`src/rtl/decade_count_monitor.sv`:
```
// rtl/decade_count_monitor.sv - sequence checker for a 4-bit decade counter
// Predicts the next count from each (en, count) sample and flags deviations once locked.
module decade_count_monitor #(
  parameter int LOCK_LEN = 4,
  parameter int ERR_W    = 8,
  parameter int WRAP_W   = 16
) (
  input  logic              clock,
  input  logic              reset_n,
  input  logic              en,
  input  logic [3:0]        count,
  input  logic              clear,
  output logic [3:0]        expected,
  output logic              locked,
  output logic              err_pulse,
  output logic              err_sticky,
  output logic [ERR_W-1:0]  err_count,
  output logic [WRAP_W-1:0] wrap_count,
  output logic              illegal
);

  localparam int MW = $clog2(LOCK_LEN + 1);

  localparam logic [1:0] IDLE   = 2'd0;
  localparam logic [1:0] TRAIN  = 2'd1;
  localparam logic [1:0] LOCKED = 2'd2;

  logic [1:0]    state, state_d;
  logic [MW-1:0] mcnt, mcnt_d;
  logic          prev_nine;
  logic          is_illegal, is_match, err_d, wrap_d;
  logic [3:0]    pred_d;

  always_comb begin
    is_illegal = (count > 4'd9);
    is_match   = (count == expected);
    if (is_illegal)
      pred_d = 4'd0;
    else if (en)
      pred_d = (count == 4'd9) ? 4'd0 : count + 4'd1;
    else
      pred_d = count;

    state_d = state;
    mcnt_d  = mcnt;
    err_d   = 1'b0;
    wrap_d  = 1'b0;
    case (state)
      IDLE: begin
        if (!is_illegal) begin
          state_d = TRAIN;
          mcnt_d  = '0;
        end
      end
      TRAIN: begin
        if (is_illegal) begin
          state_d = IDLE;
        end else if (is_match) begin
          if (mcnt == MW'(LOCK_LEN - 1)) begin
            state_d = LOCKED;
            mcnt_d  = '0;
          end else begin
            mcnt_d = mcnt + MW'(1);
          end
        end else begin
          mcnt_d = '0;
        end
      end
      LOCKED: begin
        if (is_illegal) begin
          state_d = IDLE;
          err_d   = 1'b1;
        end else if (!is_match) begin
          state_d = TRAIN;
          mcnt_d  = '0;
          err_d   = 1'b1;
        end else begin
          wrap_d = prev_nine && (count == 4'd0);
        end
      end
      default: state_d = IDLE;
    endcase
  end

  always_ff @(posedge clock or negedge reset_n) begin
    if (!reset_n) begin
      state      <= IDLE;
      mcnt       <= '0;
      prev_nine  <= 1'b0;
      expected   <= 4'd0;
      locked     <= 1'b0;
      err_pulse  <= 1'b0;
      illegal    <= 1'b0;
      err_sticky <= 1'b0;
      err_count  <= '0;
      wrap_count <= '0;
    end else begin
      state     <= state_d;
      mcnt      <= mcnt_d;
      prev_nine <= en && (count == 4'd9);
      expected  <= pred_d;
      locked    <= (state_d == LOCKED);
      err_pulse <= err_d;
      illegal   <= is_illegal;

      // An event coinciding with clear wins: the counter restarts at 1.
      if (err_d) begin
        err_sticky <= 1'b1;
        if (clear)
          err_count <= ERR_W'(1);
        else if (err_count != '1)
          err_count <= err_count + ERR_W'(1);
      end else if (clear) begin
        err_sticky <= 1'b0;
        err_count  <= '0;
      end

      if (wrap_d) begin
        if (clear)
          wrap_count <= WRAP_W'(1);
        else if (wrap_count != '1)
          wrap_count <= wrap_count + WRAP_W'(1);
      end else if (clear) begin
        wrap_count <= '0;
      end
    end
  end

endmodule

```
`config.mk`:
```
export PLATFORM = asap7
export DESIGN_NAME = decade_count_monitor
export DESIGN_NICKNAME = d
export VERILOG_FILES = /design/src/rtl/decade_count_monitor.sv
export SDC_FILE = /design/constraint.sdc
export NUM_CORES = 1
export LEC_CHECK = 0
export BUFFER_PORTS_ARGS = -buffer_cell BUFx2_ASAP7_75t_R
export CORE_AREA = 1 1 9.6 9.8
export CORNER = BC
export DETAILED_ROUTE_END_ITERATION = 8
export DIE_AREA = 0 0 10.6 10.8
export PLACE_DENSITY_LB_ADDON = 0.3
export RECOVER_POWER = 50
export SLEW_MARGIN = 20
export SYNTH_ARGS = -nofsm -noshare
export SYNTH_HDL_FRONTEND = slang
export SYNTH_SLANG_ARGS = --single-unit
```
`constraint.sdc`:
```
# times in ps, capacitances in fF
create_clock -name clock -period 260 [get_ports clock]
set_input_delay 13 -clock clock [delete_from_list [all_inputs] [get_ports clock]]
set_output_delay 13 -clock clock [all_outputs]
set_load 0.5 [all_outputs]
```
`asap7_excerpts/config.mk`:
```
# Some lines of asap7/config.mk
# A value set with ?= is a default, which the design's own settings replace.
export DONT_USE_CELLS          = *x1p*_ASAP7* *xp*_ASAP7*
export DONT_USE_CELLS          += SDF* ICG*
export IO_PLACER_H             ?= M4
export IO_PLACER_V             ?= M5
export PLACE_DENSITY ?= 0.60
export MIN_ROUTING_LAYER       ?= M2
export MIN_CLK_ROUTING_LAYER   ?= M4
export MAX_ROUTING_LAYER       ?= M7
```
`asap7_excerpts/tech.lef`:
```
# Some lines of asap7/lef/asap7_tech_1x_201209.lef
LAYER M1
  TYPE ROUTING ;
  DIRECTION VERTICAL ;
  PITCH 0.036 ;
  WIDTH 0.018 ;
END M1
LAYER M2
  TYPE ROUTING ;
  DIRECTION HORIZONTAL ;
  WIDTH 0.018 ;
  PITCH 0.045 0.036 ;
END M2
LAYER M3
  TYPE ROUTING ;
  DIRECTION VERTICAL ;
  PITCH 0.036 ;
  WIDTH 0.018 ;
END M3
LAYER M4
  TYPE ROUTING ;
  DIRECTION HORIZONTAL ;
  PITCH 0.048 ;
  WIDTH 0.024 ;
END M4
LAYER M5
  TYPE ROUTING ;
  DIRECTION VERTICAL ;
  PITCH 0.048 ;
  WIDTH 0.024 ;
END M5
LAYER M6
  TYPE ROUTING ;
  DIRECTION HORIZONTAL ;
  PITCH 0.064 ;
  WIDTH 0.032 ;
END M6
LAYER M7
  TYPE ROUTING ;
  DIRECTION VERTICAL ;
  PITCH 0.064 ;
  WIDTH 0.032 ;
  TYPE ROUTING ;
  DIRECTION VERTICAL ;
END M7
# Some lines of asap7/lef/asap7sc7p5t_28_R_1x_220121a.lef
SITE asap7sc7p5t
  CLASS CORE ;
  SIZE 0.054 BY 0.270 ;
END asap7sc7p5t
```
`asap7_excerpts/setRC.tcl`:
```
# Some lines of asap7/setRC.tcl
# kohm/um and fF/um, for estimates until the routed wires are extracted.
set_layer_rc -layer M2 -resistance 4.62311E-02 -capacitance 1.84542E-01
set_layer_rc -layer M3 -resistance 3.63251E-02 -capacitance 1.53955E-01
set_layer_rc -layer M4 -resistance 2.03083E-02 -capacitance 1.89434E-01
set_layer_rc -layer M5 -resistance 1.93005E-02 -capacitance 1.71593E-01
set_layer_rc -layer M6 -resistance 1.18619E-02 -capacitance 1.76146E-01
set_layer_rc -layer M7 -resistance 1.25311E-02 -capacitance 1.47030E-01
set_wire_rc -signal -resistance 3.23151E-02 -capacitance 1.73323E-01
set_wire_rc -clock -resistance 5.13971E-02 -capacitance 1.44549E-01
```
`asap7_excerpts/cells.lib`:
```
/* Excerpt of the cell library that the flow read, with its values unchanged. Cells: for some kinds
   of gate, the type with the most total area after synthesis (run 1). Some cells of the worst setup
   path after synthesis (run 1) are included. Some of that path's arcs have their delay table, with
   only the index points near the path's slews and loads. Where several tables fit an arc's edges,
   the slowest sets its delay; tables that set no delay on this path are left out. The other tables
   are samples, cut to their first index points. Units and nominal conditions, the same in each
   file, are given once. Other cells, attributes and tables are omitted. */
/* asap7/lib/NLDM/asap7sc7p5t_AO_RVT_FF_nldm_211120.lib.gz */
library (asap7sc7p5t_AO_RVT_FF_nldm_211120) {
  delay_model : table_lookup;
  capacitive_load_unit (1,ff);
  leakage_power_unit : "1pW";
  time_unit : "1ps";
  voltage_unit : "1V";
  nom_temperature : 0;
  nom_voltage : 0.77;
  operating_conditions (PVT_0P77V_0C) {
    process : 1;
    temperature : 0;
    voltage : 0.77;
  }
  lu_table_template (delay_template_7x7_x1) {
    variable_1 : input_net_transition;
    variable_2 : total_output_net_capacitance;
  }
  cell (AO21x1_ASAP7_75t_R) {
    area : 0.08748;
    leakage_power () {
      value : 82.0151;
    }
    pin (Y) {
      direction : output;
      function : "(A1 * A2) + (B)";
    }
    pin (A1) {
      direction : input;
      capacitance : 0.620008;
    }
    pin (A2) {
      direction : input;
      capacitance : 0.634173;
    }
    pin (B) {
      direction : input;
      capacitance : 0.634463;
    }
  }
  cell (AO221x1_ASAP7_75t_R) {
    area : 0.1458;
    pin (Y) {
      direction : output;
      function : "(A1 * A2) + (B1 * B2) + (C)";
      timing () {
        related_pin : "A2";
        timing_sense : positive_unate;
        timing_type : combinational;
        when : "(A1 * !B1 * !B2 * !C)";
        cell_rise (delay_template_7x7_x1) {
          index_1 ("10, 20, 40");
          index_2 ("0.72, 1.44");
          values ( \
            "20.6938, 23.2567", \
            "22.6326, 25.187", \
            "25.9427, 28.5417" \
          );
        }
      }
    }
    pin (A1) {
      direction : input;
      capacitance : 0.524398;
    }
    pin (A2) {
      direction : input;
      capacitance : 0.490212;
    }
    pin (B1) {
      direction : input;
      capacitance : 0.570435;
    }
    pin (B2) {
      direction : input;
      capacitance : 0.537586;
    }
    pin (C) {
      direction : input;
      capacitance : 0.534412;
    }
  }
}
/* asap7/lib/NLDM/asap7sc7p5t_INVBUF_RVT_FF_nldm_220122.lib.gz */
library (asap7sc7p5t_INVBUF_RVT_FF_nldm_211120) {
  lu_table_template (delay_template_7x7_x1) {
    variable_1 : input_net_transition;
    variable_2 : total_output_net_capacitance;
  }
  power_lut_template (power_template_7x7_x1) {
    variable_1 : input_transition_time;
    variable_2 : total_output_net_capacitance;
  }
  cell (BUFx2_ASAP7_75t_R) {
    area : 0.0729;
    pin (Y) {
      direction : output;
      function : "A";
      timing () {
        related_pin : "A";
        timing_sense : positive_unate;
        timing_type : combinational;
        cell_fall (delay_template_7x7_x1) {
          index_1 ("5, 10, 20");
          index_2 ("5.76, 11.52, 23.04");
          values ( \
            "19.421, 26.363, 39.8217", \
            "21.0313, 27.9712, 41.4448", \
            "24.1683, 31.066, 44.5322" \
          );
        }
      }
    }
    pin (A) {
      direction : input;
      capacitance : 0.577042;
    }
  }
  cell (INVx1_ASAP7_75t_R) {
    area : 0.04374;
    leakage_power () {
      value : 32.6162;
    }
    pin (Y) {
      direction : output;
      function : "!A";
      internal_power () {
        related_pin : "A";
        rise_power (power_template_7x7_x1) {
          index_1 ("5, 10, 20");
          index_2 ("0.72, 1.44");
          values ( \
            "0.156114, 0.160783", \
            "0.150311, 0.153121", \
            "0.152338, 0.153436" \
          );
        }
      }
    }
    pin (A) {
      direction : input;
      capacitance : 0.683716;
    }
  }
}
/* asap7/lib/NLDM/asap7sc7p5t_SIMPLE_RVT_FF_nldm_211120.lib.gz */
library (asap7sc7p5t_SIMPLE_RVT_FF_nldm_250407) {
  lu_table_template (delay_template_7x7) {
    variable_1 : input_net_transition;
    variable_2 : total_output_net_capacitance;
  }
  cell (NOR2x2_ASAP7_75t_R) {
    area : 0.1458;
    pin (Y) {
      direction : output;
      function : "(!A * !B)";
      timing () {
        related_pin : "B";
        timing_sense : negative_unate;
        timing_type : combinational;
        cell_rise (delay_template_7x7) {
          index_1 ("5, 10, 20");
          index_2 ("2.88, 5.76, 11.52, 23.04");
          values ( \
            "8.06951, 11.8775, 19.3542, 34.1921", \
            "9.57951, 13.4041, 20.9057, 35.7729", \
            "12.0381, 16.54, 24.08, 38.9748" \
          );
        }
      }
    }
    pin (A) {
      direction : input;
      capacitance : 2.10831;
    }
    pin (B) {
      direction : input;
      capacitance : 2.22658;
    }
  }
  cell (NOR3x1_ASAP7_75t_R) {
    area : 0.16038;
    pin (Y) {
      direction : output;
      function : "(!A * !B * !C)";
      timing () {
        related_pin : "A";
        timing_sense : negative_unate;
        timing_type : combinational;
        cell_rise (delay_template_7x7) {
          index_1 ("5, 10, 20, 40");
          index_2 ("2.88, 5.76, 11.52");
          values ( \
            "12.4378, 19.9998, 34.9844", \
            "13.8058, 21.4021, 36.4334", \
            "16.7024, 24.3232, 39.3542", \
            "20.8781, 30.1026, 45.3081" \
          );
        }
      }
    }
    pin (A) {
      direction : input;
      capacitance : 1.43523;
    }
    pin (B) {
      direction : input;
      capacitance : 1.39649;
    }
    pin (C) {
      direction : input;
      capacitance : 1.3572;
    }
  }
  cell (OR4x1_ASAP7_75t_R) {
    area : 0.10206;
    pin (Y) {
      direction : output;
      function : "(A) + (B) + (C) + (D)";
      timing () {
        related_pin : "B";
        timing_sense : positive_unate;
        timing_type : combinational;
        cell_fall (delay_template_7x7) {
          index_1 ("10, 20, 40");
          index_2 ("0.72, 1.44");
          values ( \
            "24.6858, 27.5613", \
            "26.8262, 29.6945", \
            "30.6761, 33.656" \
          );
        }
      }
    }
    pin (A) {
      direction : input;
      capacitance : 0.65693;
    }
    pin (B) {
      direction : input;
      capacitance : 0.613645;
    }
    pin (C) {
      direction : input;
      capacitance : 0.612334;
    }
    pin (D) {
      direction : input;
      capacitance : 0.630443;
    }
  }
}
/* asap7/lib/NLDM/asap7sc7p5t_SEQ_RVT_FF_nldm_220123.lib */
library (asap7sc7p5t_SEQ_RVT_FF_nldm_220123) {
  lu_table_template (delay_template_7x7) {
    variable_1 : input_net_transition;
    variable_2 : total_output_net_capacitance;
  }
  power_lut_template (passive_power_template_7x1) {
    variable_1 : input_transition_time;
  }
  cell (DFFASRHQNx1_ASAP7_75t_R) {
    area : 0.37908;
    leakage_power () {
      value : 190.671;
    }
    pin (QN) {
      direction : output;
      function : "IQN";
      timing () {
        related_pin : "CLK";
        timing_sense : non_unate;
        timing_type : rising_edge;
        cell_fall (delay_template_7x7) {
          index_1 ("5, 10, 20");
          index_2 ("2.88, 5.76");
          values ( \
            "46.7566, 56.3899", \
            "48.2945, 57.9249", \
            "51.0991, 60.73" \
          );
        }
      }
    }
    pin (CLK) {
      direction : input;
      capacitance : 0.503152;
      internal_power () {
        when : "(!D * !RESETN * !SETN * !QN)";
        rise_power (passive_power_template_7x1) {
          index_1 ("5, 10, 20");
          values ( \
            "0.3345, 0.32966, 0.324972" \
          );
        }
      }
    }
    pin (D) {
      direction : input;
      capacitance : 0.623429;
    }
    pin (RESETN) {
      direction : input;
      capacitance : 0.802909;
    }
    pin (SETN) {
      direction : input;
      capacitance : 1.16446;
    }
    ff (IQN,IQNN) {
      clear : "!SETN";
      clocked_on : "CLK";
      next_state : "!D";
      preset : "!RESETN";
    }
  }
}
```
## Word level (Yosys, flattened, before mapping)

Index checks and enable logic that the tools add are counted.

| cells by class | value |
|---|---|
| add/sub/neg operators | 4 |
| $lt $le $gt $ge | 1 |
| equal/unequal tests | 12 |
| multiplexer cells | 33 |
| reduce and logical (&&, ||, !) cells | 12 |

Operators with widths:

| kind | number |
|---|---|
| two-way mux 16 bit | 4 |
| two-way mux 8 bit | 4 |
| two-way mux 3 bit | 6 |
| adder 16 x 1 -> 16 bit (second input constant) | 1 |
| != test 16 bit (second input constant) | 1 |
| two-way mux 2 bit | 6 |
| two-way mux 4 bit | 3 |
| one-hot mux 3 bit (3 select lines) | 1 |
| adder 8 x 1 -> 8 bit (second input constant) | 1 |
| two-way mux 1 bit | 8 |
| != test 2 bit (second input constant) | 4 |
| != test 8 bit (second input constant) | 1 |
| nonzero test 2 bit | 4 |
| one-hot mux 2 bit (3 select lines) | 1 |
| AND reduction 5 bit | 1 |
| adder 4 x 1 -> 4 bit (second input constant) | 1 |
| == test 2 bit (second input constant) | 2 |
| == test 4 bit | 1 |
| == test 4 bit (second input constant) | 1 |
| greater-than comparator 4 bit (second input constant) | 1 |
| logical NOT 4 bit | 1 |
| AND reduction 2 bit | 2 |
| adder 3 x 1 -> 3 bit (second input constant) | 1 |
| == test 3 x 2 -> 1 bit (second input constant) | 1 |
| other kinds (4) | 5 |

| storage, ports and cells | value |
|---|---|
| bits in registers | 38 |
| input port bits | 8 |
| output and inout port bits | 32 |
| logic and storage cells | 72 |

## Logic depth before layout (Yosys ltp)

Gate-level depths: netlist (run 1).

| depth | value |
|---|---|
| depth after elaboration | 7 |
| depth in mapped cells | 8 |
| mapped depth without buffers | 7 |

## Worst setup path after synthesis (run 1)

Ideal clock, no wire load.

| path | value |
|---|---|
| kind | register to register |
| from | register wrap_count[1] |
| to | register wrap_count[4] |
| setup time | 14.9 ps |
| data arrival time | 192.4 ps |
| data required time | 245.1 ps |
| path slack | 52.7 ps |
| stages on the path, launching flop included | 8 |
| path buffers | 2 |
| clock period less this slack | 207.3 ps |
| cell sequence | DFFASRHQNx1 -> OR4x1 -> BUFx2 -> NOR3x1 -> AOI211x1 -> BUFx6f -> NOR2x2 -> AO221x1 |

| between the ends | value |
|---|---|
| cells in the longest elaborated chain, start to end | 4 |
| elaborated cells between the ends (all ways) | 7 |
| those cells by class | add/sub: 1; eq/ne: 1; mux: 3; reduce/logical: 2 |

RTL lines:

| element | line | source |
|---|---|---|
| start, declared | 18 | `output logic [WRAP_W-1:0] wrap_count,` |
| start signal, assigned | 122 | `wrap_count <= wrap_count + WRAP_W'(1);` |
| adder 16 x 1 -> 16 bit | 122 |  |
| two-way mux 16 bit | 121 | `else if (wrap_count != '1)` |
| two-way mux 16 bit | 119 | `if (clear)` |
| two-way mux 16 bit | 118 | `if (wrap_d) begin` |

Several ways; a longest one is shown, not always the timed one. The select of a mux whose other input is x is not followed.
A chain may end at the register's enable or synchronous reset.

## Final worst setup path (run 1)

| path | value |
|---|---|
| from | register err_count[2] |
| to | register err_count[4] |

| between the ends | value |
|---|---|
| cells in the longest elaborated chain, start to end | 4 |
| elaborated cells between the ends (all ways) | 7 |
| those cells by class | add/sub: 1; eq/ne: 1; mux: 3; reduce/logical: 2 |

RTL lines:

| element | line | source |
|---|---|---|
| start, declared | 17 | `output logic [ERR_W-1:0] err_count,` |
| start signal, assigned | 112 | `err_count <= err_count + ERR_W'(1);` |
| adder 8 x 1 -> 8 bit | 112 |  |
| two-way mux 8 bit | 111 | `else if (err_count != '1)` |
| two-way mux 8 bit | 109 | `if (clear)` |
| two-way mux 8 bit | 107 | `if (err_d) begin` |

Several ways; a longest one is shown, not always the timed one. The select of a mux whose other input is x is not followed.

## The excerpt's cells in the synthesized netlist (run 1)

Instances and area:

| cell type | number | area (µm²) |
|---|---|---|
| DFFASRHQNx1 | 37 | 14.026 |
| INVx1 | 38 | 1.662 |
| AO21x1 | 14 | 1.225 |
| OR4x1 | 8 | 0.816 |
| AO221x1 | 2 | 0.292 |
| NOR3x1 | 1 | 0.160 |
| BUFx2 | 2 | 0.146 |
| NOR2x2 | 1 | 0.146 |
| other types (35) | 117 | 13.545 |
| total | 220 | 32.018 |

## Slew, load and delay along the worst setup path after synthesis (run 1)

Ideal clock, no wire load.

| start of the path | value |
|---|---|
| kind | register to register |
| launch clock arrival | 0.0 ps |

Arcs:

| cell type | arc | edge in and out | input transition (ps) | load (fF) | arc delay (ps) | output arrival (ps) |
|---|---|---|---|---|---|---|
| DFFASRHQNx1 | CLK to QN | rise to fall | 0.0 | 3.00 | 45.6 | 45.6 |
| OR4x1 | B to Y | fall to fall | 27.4 | 0.58 | 27.7 | 73.3 |
| BUFx2 | A to Y | fall to fall | 9.4 | 6.63 | 21.9 | 95.2 |
| NOR3x1 | A to Y | fall to rise | 19.4 | 4.31 | 20.3 | 115.5 |
| AOI211x1 | A1 to Y | rise to fall | 32.4 | 1.33 | 18.6 | 134.1 |
| BUFx6f | A to Y | fall to fall | 24.7 | 10.53 | 21.4 | 155.5 |
| NOR2x2 | B to Y | fall to rise | 12.8 | 5.84 | 14.4 | 169.9 |
| AO221x1 | A2 to Y | rise to rise | 21.4 | 0.62 | 22.5 | 192.4 |

| end of the path | value |
|---|---|
| data arrival time | 192.4 ps |
| data required time | 245.1 ps |
| path slack | 52.7 ps |

==> run_results.csv, run 1 <==
group,metric,value,unit
floorplanning,fp-row-count,32,
yosys,ys_seq_elements,37,
yosys,ys_seq_area_share,43.8,%
pwr,ir_drop,2110,µV
pwr,p_per_area,8800,nW/µm²
sta,finClkSkew,4.16,ps
worst_hold_path,hp-class,"in2async",
global_routing,grt_pass1_wl,996,µm
job,drv_cap,0,
placement,port_buffers,39,
sta,tns,0,ps
setup_path,arrival,255,ps
finish,drive_above_1_share,33.4,%
global_routing,grt_use_total,6.73,%
drt,firstDrtPassIters,3,
global_routing,grt_overflow,0,
drt,route.m4.wl,50,µm
setup_path,start_kind,"flip-flop",
global_routing,grt_max_degree,38,
setup_path,cp.required,290,ps
finish,num_antenna_cells,0,
clock_tree,ctsLongestPathBuffers,2,
sta,finalHoldViolations,0,
finish,final_cell_area,39.0,µm²
floorplanning,core-area,73.7,µm²
yosys,syn_area_per_cell,0.146,µm²
placement,dpl_cell_area,37.6,µm²
yosys,yosysWarningCount,1,
placement,dpl.hpwl,454,µm
yosys,syn_inst,220,
clock_tree,cts_tree,"done",
outcome,run_status,"finished, final reports clean",
drt,maxUsedRoutingLayer,"M5",
finish,final_cell_mix,"BUFx2 (51), INVx1 (38), DFFASRHQNx1 (37), TIEHIx1 (37), AO21x1 (14)",
drt,viasPerCell,6.44,
global_routing,grt_pass1_vias,2176,
clock_tree,clk_latency,39,ps
setup_path,end_kind,"flip-flop",
pwr,p_comb_share,15.3,%
setup_path,cp_max_fo,7,
yosys,synth_compound_area_share,19.6,%
pwr,p_leak,18.7,nW
drt,remaining_drc_errors,0,
sta,worst_slack,34.9,ps
yosys,synth_xor_area_share,3.55,%
pwr,netSwitchingFraction,32.8,%
drt,drt_iter0_drc,34,
clock_tree,clk_pin_slew,28,ps
finish,final_common_cell,"BUFx2",
floorplanning,die_w,10.6,µm
finish,seqCellArea,14.0,µm²
floorplanning,die_h,10.8,µm
drt,dr_total_vias,2376,
sta,min_period_over_period,86.6,%
clock_tree,htree_levels,2,
sta,relSlewSlack,61.8,%
drt,ant_nets,0,
sta,slew_viol_final,0,
yosys,synthAdderAreaFrac,0,%
yosys,yosys.area_share.simple,24.3,%
finish,syn_to_final_growth,21.9,%
setup_path,critPathKind,"reg2reg",
pwr,p_switching,0.112,mW
pwr,p_int,0.231,mW
finish,fillers,409,
floorplanning,start_util,43.4,%
placement,place_congestion,0.537,
drt,wl_m3,291,µm
clock_tree,cts_buffers,5,
yosys,synth_cell_type_count,43,
finish,nNetsFinal,312,
yosys,syn_area,32.0,µm²
sta,rsz0062_at_grt,"false",
sta,fmax,4.44,GHz
yosys,synth_comb_area_leader,"simple AND/OR/NAND/NOR gates",
clock_tree,cts_root_buf,"BUFx2",
placement,place_worst_setup_slack,39.4,ps
pwr,p_clk_share,45.9,%
floorplanning,die_area,114,µm²
sta,tightest_slew,122,ps
drt,wl_m2,247,µm
finish,multiInputGateArea,15.2,µm²
sta,finalSetupViolations,0,
drt,wl_per_cell,1.67,µm
sta,period_needed,225,ps
pwr,seq_power_share,38.8,%
clock_tree,cts_setup_buffers,0,
floorplanning,pin_count,40,
drt,wirelength,617,µm
clock_tree,cts.sinks,37,
## critical path, cell delays in order (launching register included)
cell and delay (ps):
DFFASRHQNx1 60, OR5x1 47, OR4x1 29, AND3x1 32, NAND3x2 23, AND3x2 22
## what timing repair did
| item | CTS | global route |
|---|---|---|
| hold buffers | 7 | 0 |
| endpoints found under the setup margin | 0 | 0 |
| gates resized for setup | 0 | 0 |
| endpoints found under the hold margin | 43 | 0 |
## synthesized netlist by cell type (all sizes together)
library cell / number / area [µm²]
AOI211: 3 / 0.525
OR2: 1 / 0.0875
INV: 40 / 1.81
OAI22: 7 / 1.02
NAND2: 8 / 0.758
XNOR2: 5 / 0.816
AND3: 11 / 0.977
TIEHI: 1 / 0.0437
OR3: 4 / 0.394
NAND3: 1 / 0.292
OA31: 1 / 0.219
AO21: 14 / 1.22
AND2: 12 / 1.05
AO221: 2 / 0.292
OA22: 2 / 0.292
AOI221: 1 / 0.204
NOR3: 2 / 0.452
OA21: 5 / 0.510
BUF: 8 / 0.962
DFFASRHQN: 37 / 14.0
OR5: 4 / 0.481
AND5: 2 / 0.233
OR4: 10 / 1.05
OA211: 6 / 0.700
AO211: 1 / 0.233
AOI21: 2 / 0.233
NOR2: 14 / 1.28
AND4: 7 / 0.714
OAI21: 3 / 0.350
XOR2: 2 / 0.321
AO32: 4 / 0.467
## layout make-up
| cell class | instances | area share, % |
|---|---|---|
| inverter | 40 | 4.63 |
| timing repair buffer | 49 | 9.26 |
| clock inverter | 1 | 0.224 |
| tie | 37 | 4.15 |
| sequential | 37 | 35.9 |
| tap | 64 | 4.78 |
| multi-input combinational | 134 | 38.9 |
| clock buffer | 7 | 2.13 |
## flip-flops by register name, summed over array words and instances (netlist names)
signal	cells
state	1
prev_nine	1
mcnt	3
err_sticky	1
locked	1
expected	4
err_count	8
illegal	1
err_pulse	1
wrap_count	16
## stage by stage
stage	power, mW	hold slack (ps)	utilization (%)	instances
floorplan	0.175	-3.90	-	256
global placement	0.188	31.8	51.0	354
detailed placement	0.188	31.7	51.0	354
CTS	0.345	2.62	52.9	369
global route	0.354	1.83	52.9	369
finish	0.343	0.934	52.9	369
## path summary, 6_finish.rpt
kind / end / slack (ps) / from / depth (start not counted)
setup / recovery: err_count[4] / 35 / err_count[2] / 5
hold / removal: wrap_count[2] / 0.9 / reset_n / 2
setup reg to reg: err_count[4] / 35 / err_count[2] / 5
hold reg to reg: wrap_count[15] / 43 / wrap_count[15] / 1
max in group asynchronous: prev_nine / 231 / reset_n / 2
min in group clock: expected[0] / 3 / en / 3
## power groups by stage
stage | sequential (mW) | clock (mW) | combinational, mW
2_1_floorplan | 0.137 | 0 | 0.0383
3_3_place_gp | 0.137 | 0 | 0.0501
3_5_place_dp | 0.138 | 0 | 0.0505
4_1_cts | 0.133 | 0.159 | 0.0526
5_1_grt | 0.134 | 0.165 | 0.0552
6_report | 0.133 | 0.157 | 0.0525
## per-layer routing
layer / global-route usage, % / vias to the layer above
M5: 2.23 / 0
M4: 2.39 / 29
M7: 0 / -
M1: - / 892
M2: 15.6 / 1326
M3: 12.8 / 129
M6: 0 / 0
## kinds of logic after synthesis
group | count (synthesis)
AOI/OAI and AO/OA | 51
xor gates and xnor gates | 7
buffers and inverters | 48
DFF | 37
other | 1
and+or+nand+nor | 76
(Power assumes the default switching activity.)
==> inputs of run 2 (changes only) <==
--- a/config.mk
+++ b/config.mk
@@ -5,7 +5,7 @@
 export SDC_FILE = /design/constraint.sdc
 export NUM_CORES = 1
 export LEC_CHECK = 0
-export BUFFER_PORTS_ARGS = -buffer_cell BUFx2_ASAP7_75t_R
+export BUFFER_PORTS_ARGS = -buffer_cell BUFx4_ASAP7_75t_R
 export CORE_AREA = 1 1 9.6 9.8
 export CORNER = BC
 export DETAILED_ROUTE_END_ITERATION = 8
==> run 2 against run 1 <==
Against the previous run: fmax grew 0.45%; sequential share of layout area shrank 0.68 points; clock power shrank 25%; combinational power grew 4.8%; sequential power is essentially flat; design area grew 1.9%; critical path depth is the same; largest cell class unchanged; highest routed layer unchanged.
==> run_results.csv, run 2 (same netlist as run 1, synthesis figures left out) <==
group,metric,value,unit
outcome,run_status,"finished, final reports clean",
sta,period_needed,224,ps
clock_tree,cts_tree,"done",
finish,num_antenna_cells,0,
drt,remaining_drc_errors,0,
floorplanning,fp-row-count,32,
finish,postLayoutCoreUtil,54.0,%
setup_path,rrSetupSlack,36,ps
placement,dpl_cell_area,38.7,µm²
sta,finalHoldViolations,0,
floorplanning,start_util,43.4,%
pwr,p_per_area,7700,nW/µm²
pwr,finalPower,0.306,mW
clock_tree,clk_pin_slew,27,ps
finish,final_cell_mix,"BUFx4 (39), INVx1 (38), DFFASRHQNx1 (37), TIEHIx1 (37), AO21x1 (14)",
global_routing,grt_overflow,0,
finish,reg.largest.list,"wrap_count x16, err_count x8, expected x4",
drt,drt_iter0_drc,62,
finish,regMostFlops,"wrap_count",
sta,fmax,4.46,GHz
job,drv_cap,0,
drt,wirelength,622,µm
setup_path,cp.required,286,ps
finish,nNetsFinal,311,
placement,dpl.hpwl,462,µm
clock_tree,htree_levels,2,
finish,final_cell_area,39.8,µm²
setup_path,reg2reg_depth,5,
setup_path,cp_max_fo,8,
sta,min_period_over_period,86.2,%
clock_tree,cts_setup_buffers,0,
clock_tree,clk_latency,40,ps
sta,slew_viol_final,0,
setup_path,start_kind,"flip-flop",
finish,drive_above_1_share,33.0,%
drt,dr_total_vias,2386,
pwr,p_switching,0.108,mW
clock_tree,ctsLongestPathBuffers,2,
floorplanning,core-area,73.7,µm²
pwr,seq_power_share,43.5,%
pwr,netSwitchingFraction,35.2,%
floorplanning,die_h,10.8,µm
floorplanning,pin_count,40,
setup_path,end_kind,"flip-flop",
global_routing,grt_pass1_wl,991,µm
worst_hold_path,min_path_cells,3,
global_routing,grt_max_degree,38,
worst_hold_path,hp-class,"in2reg",
sta,finalSetupViolations,0,
drt,ant_nets,0,
clock_tree,cts_resized,0,
finish,final_common_cell,"BUFx4",
clock_tree,cts_buffers,5,
worst_hold_path,holdPathEnd,"err_count[3]",
global_routing,grt_use_total,6.78,%
worst_hold_path,hold_start,"clear",
floorplanning,die_w,10.6,µm
pwr,p_leak,19.8,nW
placement,port_buffers,39,
sta,rsz0062_at_grt,"false",
pwr,p_int,0.198,mW
sta,tns,0,ps
drt,viasPerCell,6.50,
sta,tightest_slew,121,ps
setup_path,arrival,250,ps
sta,relSlewSlack,62.2,%
finish,largest_register_ffs,16,
pwr,p_comb_share,17.9,%
pwr,ir_drop,2170,µV
drt,wl_per_cell,1.69,µm
clock_tree,cts.sinks,37,
sta,finClkSkew,4.83,ps
setup_path,r2r_start,"expected[3]",
drt,firstDrtPassIters,4,
pwr,p_clk_share,38.5,%
setup_path,critPathKind,"reg2reg",
clock_tree,cts_root_buf,"BUFx2",
floorplanning,die_area,114,µm²
clock_tree,hold_buffers,7,
finish,syn_to_final_growth,24.3,%
placement,place_congestion,0.527,
global_routing,grt_pass1_vias,2168,
setup_path,rr_endpoint,"wrap_count[15]",
run 2: cell types whose count changed in the layout (fill, tap and decap cells not counted):
cell	before	now
BUFx12	2	0
BUFx3	3	2
BUFx8	0	1
BUFx4	0	39
BUFx2	51	12
run 2: metal layers:
metal	track usage [%]	wire length, µm	vias to the layer above
M1	-	-	889
M2	15.3	232	1318
M3	13.7	310	153
M4	2.21	56	26
M5	1.93	22	0
M6	0	0	0
M7	0	0	-
run 2: power groups by stage:
stage	sequential (mW)	clock, mW	combinational, mW
floorplan	0.137	0	0.0383
global placement	0.137	0	0.0524
detailed placement	0.138	0	0.0529
CTS	0.133	0.119	0.0550
global route	0.134	0.125	0.0578
finish	0.133	0.118	0.0550
run 2: worst max-delay path, cell delays in order (launching register included):
cell	delay, ps
DFFASRHQNx1	48
XNOR2x2	28
OR4x2	42
OR3x1	48
OR4x1	37
OAI21x1	6
run 2: stage by stage:
| stage | hold WS (ps) | worst slack (ps) | std cells |
|---|---|---|---|
| final | 5.86 | 36.0 | 367 |
| after global routing | 4.24 | 30.6 | 367 |
| after CTS | 5.57 | 34.6 | 367 |
| after detailed placement | 26.8 | 39.2 | 353 |
| after global placement | 26.1 | 42.8 | 353 |
| after floorplan | -3.90 | 52.7 | 256 |
run 2: worst max path at each step:
stage,from,slack (ps),endpoint,cells past startpoint
5_1_grt,expected[3],31,wrap_count[15],5
3_3_place_gp,expected[3],43,wrap_count[15],5
3_5_place_dp,err_count[2],39,err_count[4],5
4_1_cts,expected[3],35,wrap_count[15],5
2_1_floorplan,wrap_count[1],53,wrap_count[4],7
6_report,expected[3],36,wrap_count[15],5
run 2: final cells by class:
cell class	instances	area, µm²
inverters	40	1.81
flip-flops and latches	37	14.0
multi-input cells	134	15.2
clock buffers	6	0.539
tie cells	37	1.62
repair buffers	48	4.67
well taps	64	1.87
clock inverters	1	0.0875
fillers	412	33.9
==> inputs of run 3 (changes only) <==
==> constraint.sdc (replaced) <==
# times in ps, capacitances in fF
create_clock -name clock -period 240 [get_ports clock]
set_input_delay 12 -clock clock [delete_from_list [all_inputs] [get_ports clock]]
set_output_delay 12 -clock clock [all_outputs]
set_load 0.5 [all_outputs]
==> run 3 against run 2 <==
Against the previous run: core utilization increased by 1.4 points; design area increased by 2.5%; clock skew decreased by 0.92 ps; clock-buffer cell count increased by 2; fmax increased by 1.4%; routed wire length decreased by 0.80%; setup slack got worse by 17 ps; power increased by 23%; die area unchanged; sequential share of layout area decreased by 0.87 points; highest routed layer unchanged.
==> run_results.csv, run 3 (same netlist as run 1, synthesis figures left out) <==
group,metric,value,unit
sta,relSlewSlack,62.8,%
global_routing,grt_use_total,6.81,%
global_routing,grt_max_degree,38,
placement,dp.cells,360,
sta,slew_viol_final,0,
floorplanning,die_h,10.8,µm
finish,num_antenna_cells,0,
clock_tree,cts.sinks,37,
setup_path,cp.required,266,ps
placement,dpl.hpwl,455,µm
pwr,finalPower,0.376,mW
clock_tree,cts_setup_buffers,0,
sta,fmax,4.52,GHz
pwr,ir_drop,2360,µV
sta,finalSetupViolations,0,
finish,final_cell_mix,"BUFx4 (39), INVx1 (38), DFFASRHQNx1 (37), TIEHIx1 (37), AO21x1 (14)",
job,drv_cap,0,
clock_tree,htree_levels,2,
placement,place_congestion,0.543,
pwr,p_leak,21.0,nW
setup_path,critPathKind,"reg2reg",
finish,syn_to_final_growth,27.4,%
clock_tree,clk_latency,39,ps
clock_tree,cts_tree,"done",
drt,viasPerCell,6.42,
worst_hold_path,hp-class,"in2reg",
drt,maxUsedRoutingLayer,"M5",
floorplanning,fp-row-count,32,
setup_path,cp_max_fo,7,
setup_path,end_kind,"flip-flop",
global_routing,grt_overflow,0,
drt,dr_total_vias,2414,
floorplanning,die_area,114,µm²
drt,wl_per_cell,1.64,µm
outcome,run_status,"finished, final reports clean",
global_routing,grt_pass1_wl,999,µm
drt,ant_nets,0,
setup_path,start_kind,"flip-flop",
clock_tree,cts_resized,0,
drt,wl_m2,231,µm
clock_tree,cts_buffers,5,
finish,reg.largest.list,"wrap_count x16, err_count x8, expected x4",
clock_tree,clk_pin_slew,26,ps
finish,postLayoutCoreUtil,55.3,%
floorplanning,die_w,10.6,µm
floorplanning,start_util,43.4,%
finish,regMostFlops,"wrap_count",
drt,remaining_drc_errors,0,
drt,wl_m3,309,µm
clock_tree,cts_root_buf,"BUFx2",
clock_tree,ctsLongestPathBuffers,2,
sta,rsz0062_at_grt,"false",
finish,final_cell_area,40.8,µm²
drt,firstDrtPassIters,4,
finish,final_cells,376,
sta,min_period_over_period,92.1,%
floorplanning,pin_count,40,
placement,dpl_cell_area,39.3,µm²
sta,finClkSkew,3.91,ps
global_routing,grt_pass1_vias,2183,
sta,tightest_slew,119,ps
drt,route.m4.wl,51,µm
finish,drive_above_1_share,34.9,%
sta,finalHoldViolations,0,
placement,port_buffers,39,
drt,drt_iter0_drc,42,
finish,fillers,425,
clock_tree,hold_buffers,8,
drt,wirelength,617,µm
sta,tns,0,ps
floorplanning,core-area,73.7,µm²
finish,seqCellArea,14.0,µm²
pwr,p_per_area,9220,nW/µm²
finish,largest_register_ffs,16,
finish,multiInputGateArea,15.2,µm²
finish,nNetsFinal,319,
finish,final_common_cell,"BUFx4",
setup_path,arrival,247,ps
sta,period_needed,221,ps
[run 3: cell types whose count changed in the layout (fill, tap and decap cells not counted)]
cell    previous run  this run
BUFx3              2         9
BUFx12             0         1
BUFx2             12        13
BUFx8              1         2
INVx4              2         1
[run 3: worst paths after layout]
path / slack, ps / start / to / cells past startpoint
worst max-delay path: 19 / err_count[3] / err_count[4] / 5
worst min-delay path: 5 / en / expected[0] / 3
worst max register to register: 19 / err_count[3] / err_count[4] / 5
worst min register to register: 42 / wrap_count[15] / wrap_count[15] / 1
max in group asynchronous: 195 / reset_n / expected[2] / 3
min in group asynchronous: 18 / reset_n / wrap_count[5] / 3
[run 3: area by class of cell]
class | count | area share [%]
Multi-Input combinational cell | 134 | 37.2
Sequential cell | 37 | 34.4
Timing Repair Buffer | 56 | 13.1
Tap cell | 64 | 4.57
Inverter | 40 | 4.43
Tie cell | 37 | 3.97
Clock buffer | 8 | 2.32
[run 3: metal layers]
layer	GRT usage, %	vias to the layer above
M6	0	0
M7	0	-
M4	2.10	28
M5	2.38	0
M1	-	907
M2	14.9	1349
M3	13.9	130
[run 3: power by group]
part	leakage, nW	internal [mW]	switching [mW]
clock	0.750	0.0935	0.0777
combinational	16.5	0.0271	0.0336
sequential	3.76	0.139	0.00499
total	21.0	0.260	0.116
[run 3: worst max-delay path, stage by stage, from the launching register on]
cell         delay, ps
DFFASRHQNx1         54
OR5x1               46
OR4x1               29
AND3x1              32
NAND3x2             23
AND3x2              23
[run 3: through the flow]
step                      setup WS [ps]  hold WS, ps
after floorplan                    32.7        -4.90
final                              19.0         4.97
after detailed placement           24.7         26.4
after CTS                          20.1         4.22
after global placement             28.3         26.2
after global routing               14.8         2.33
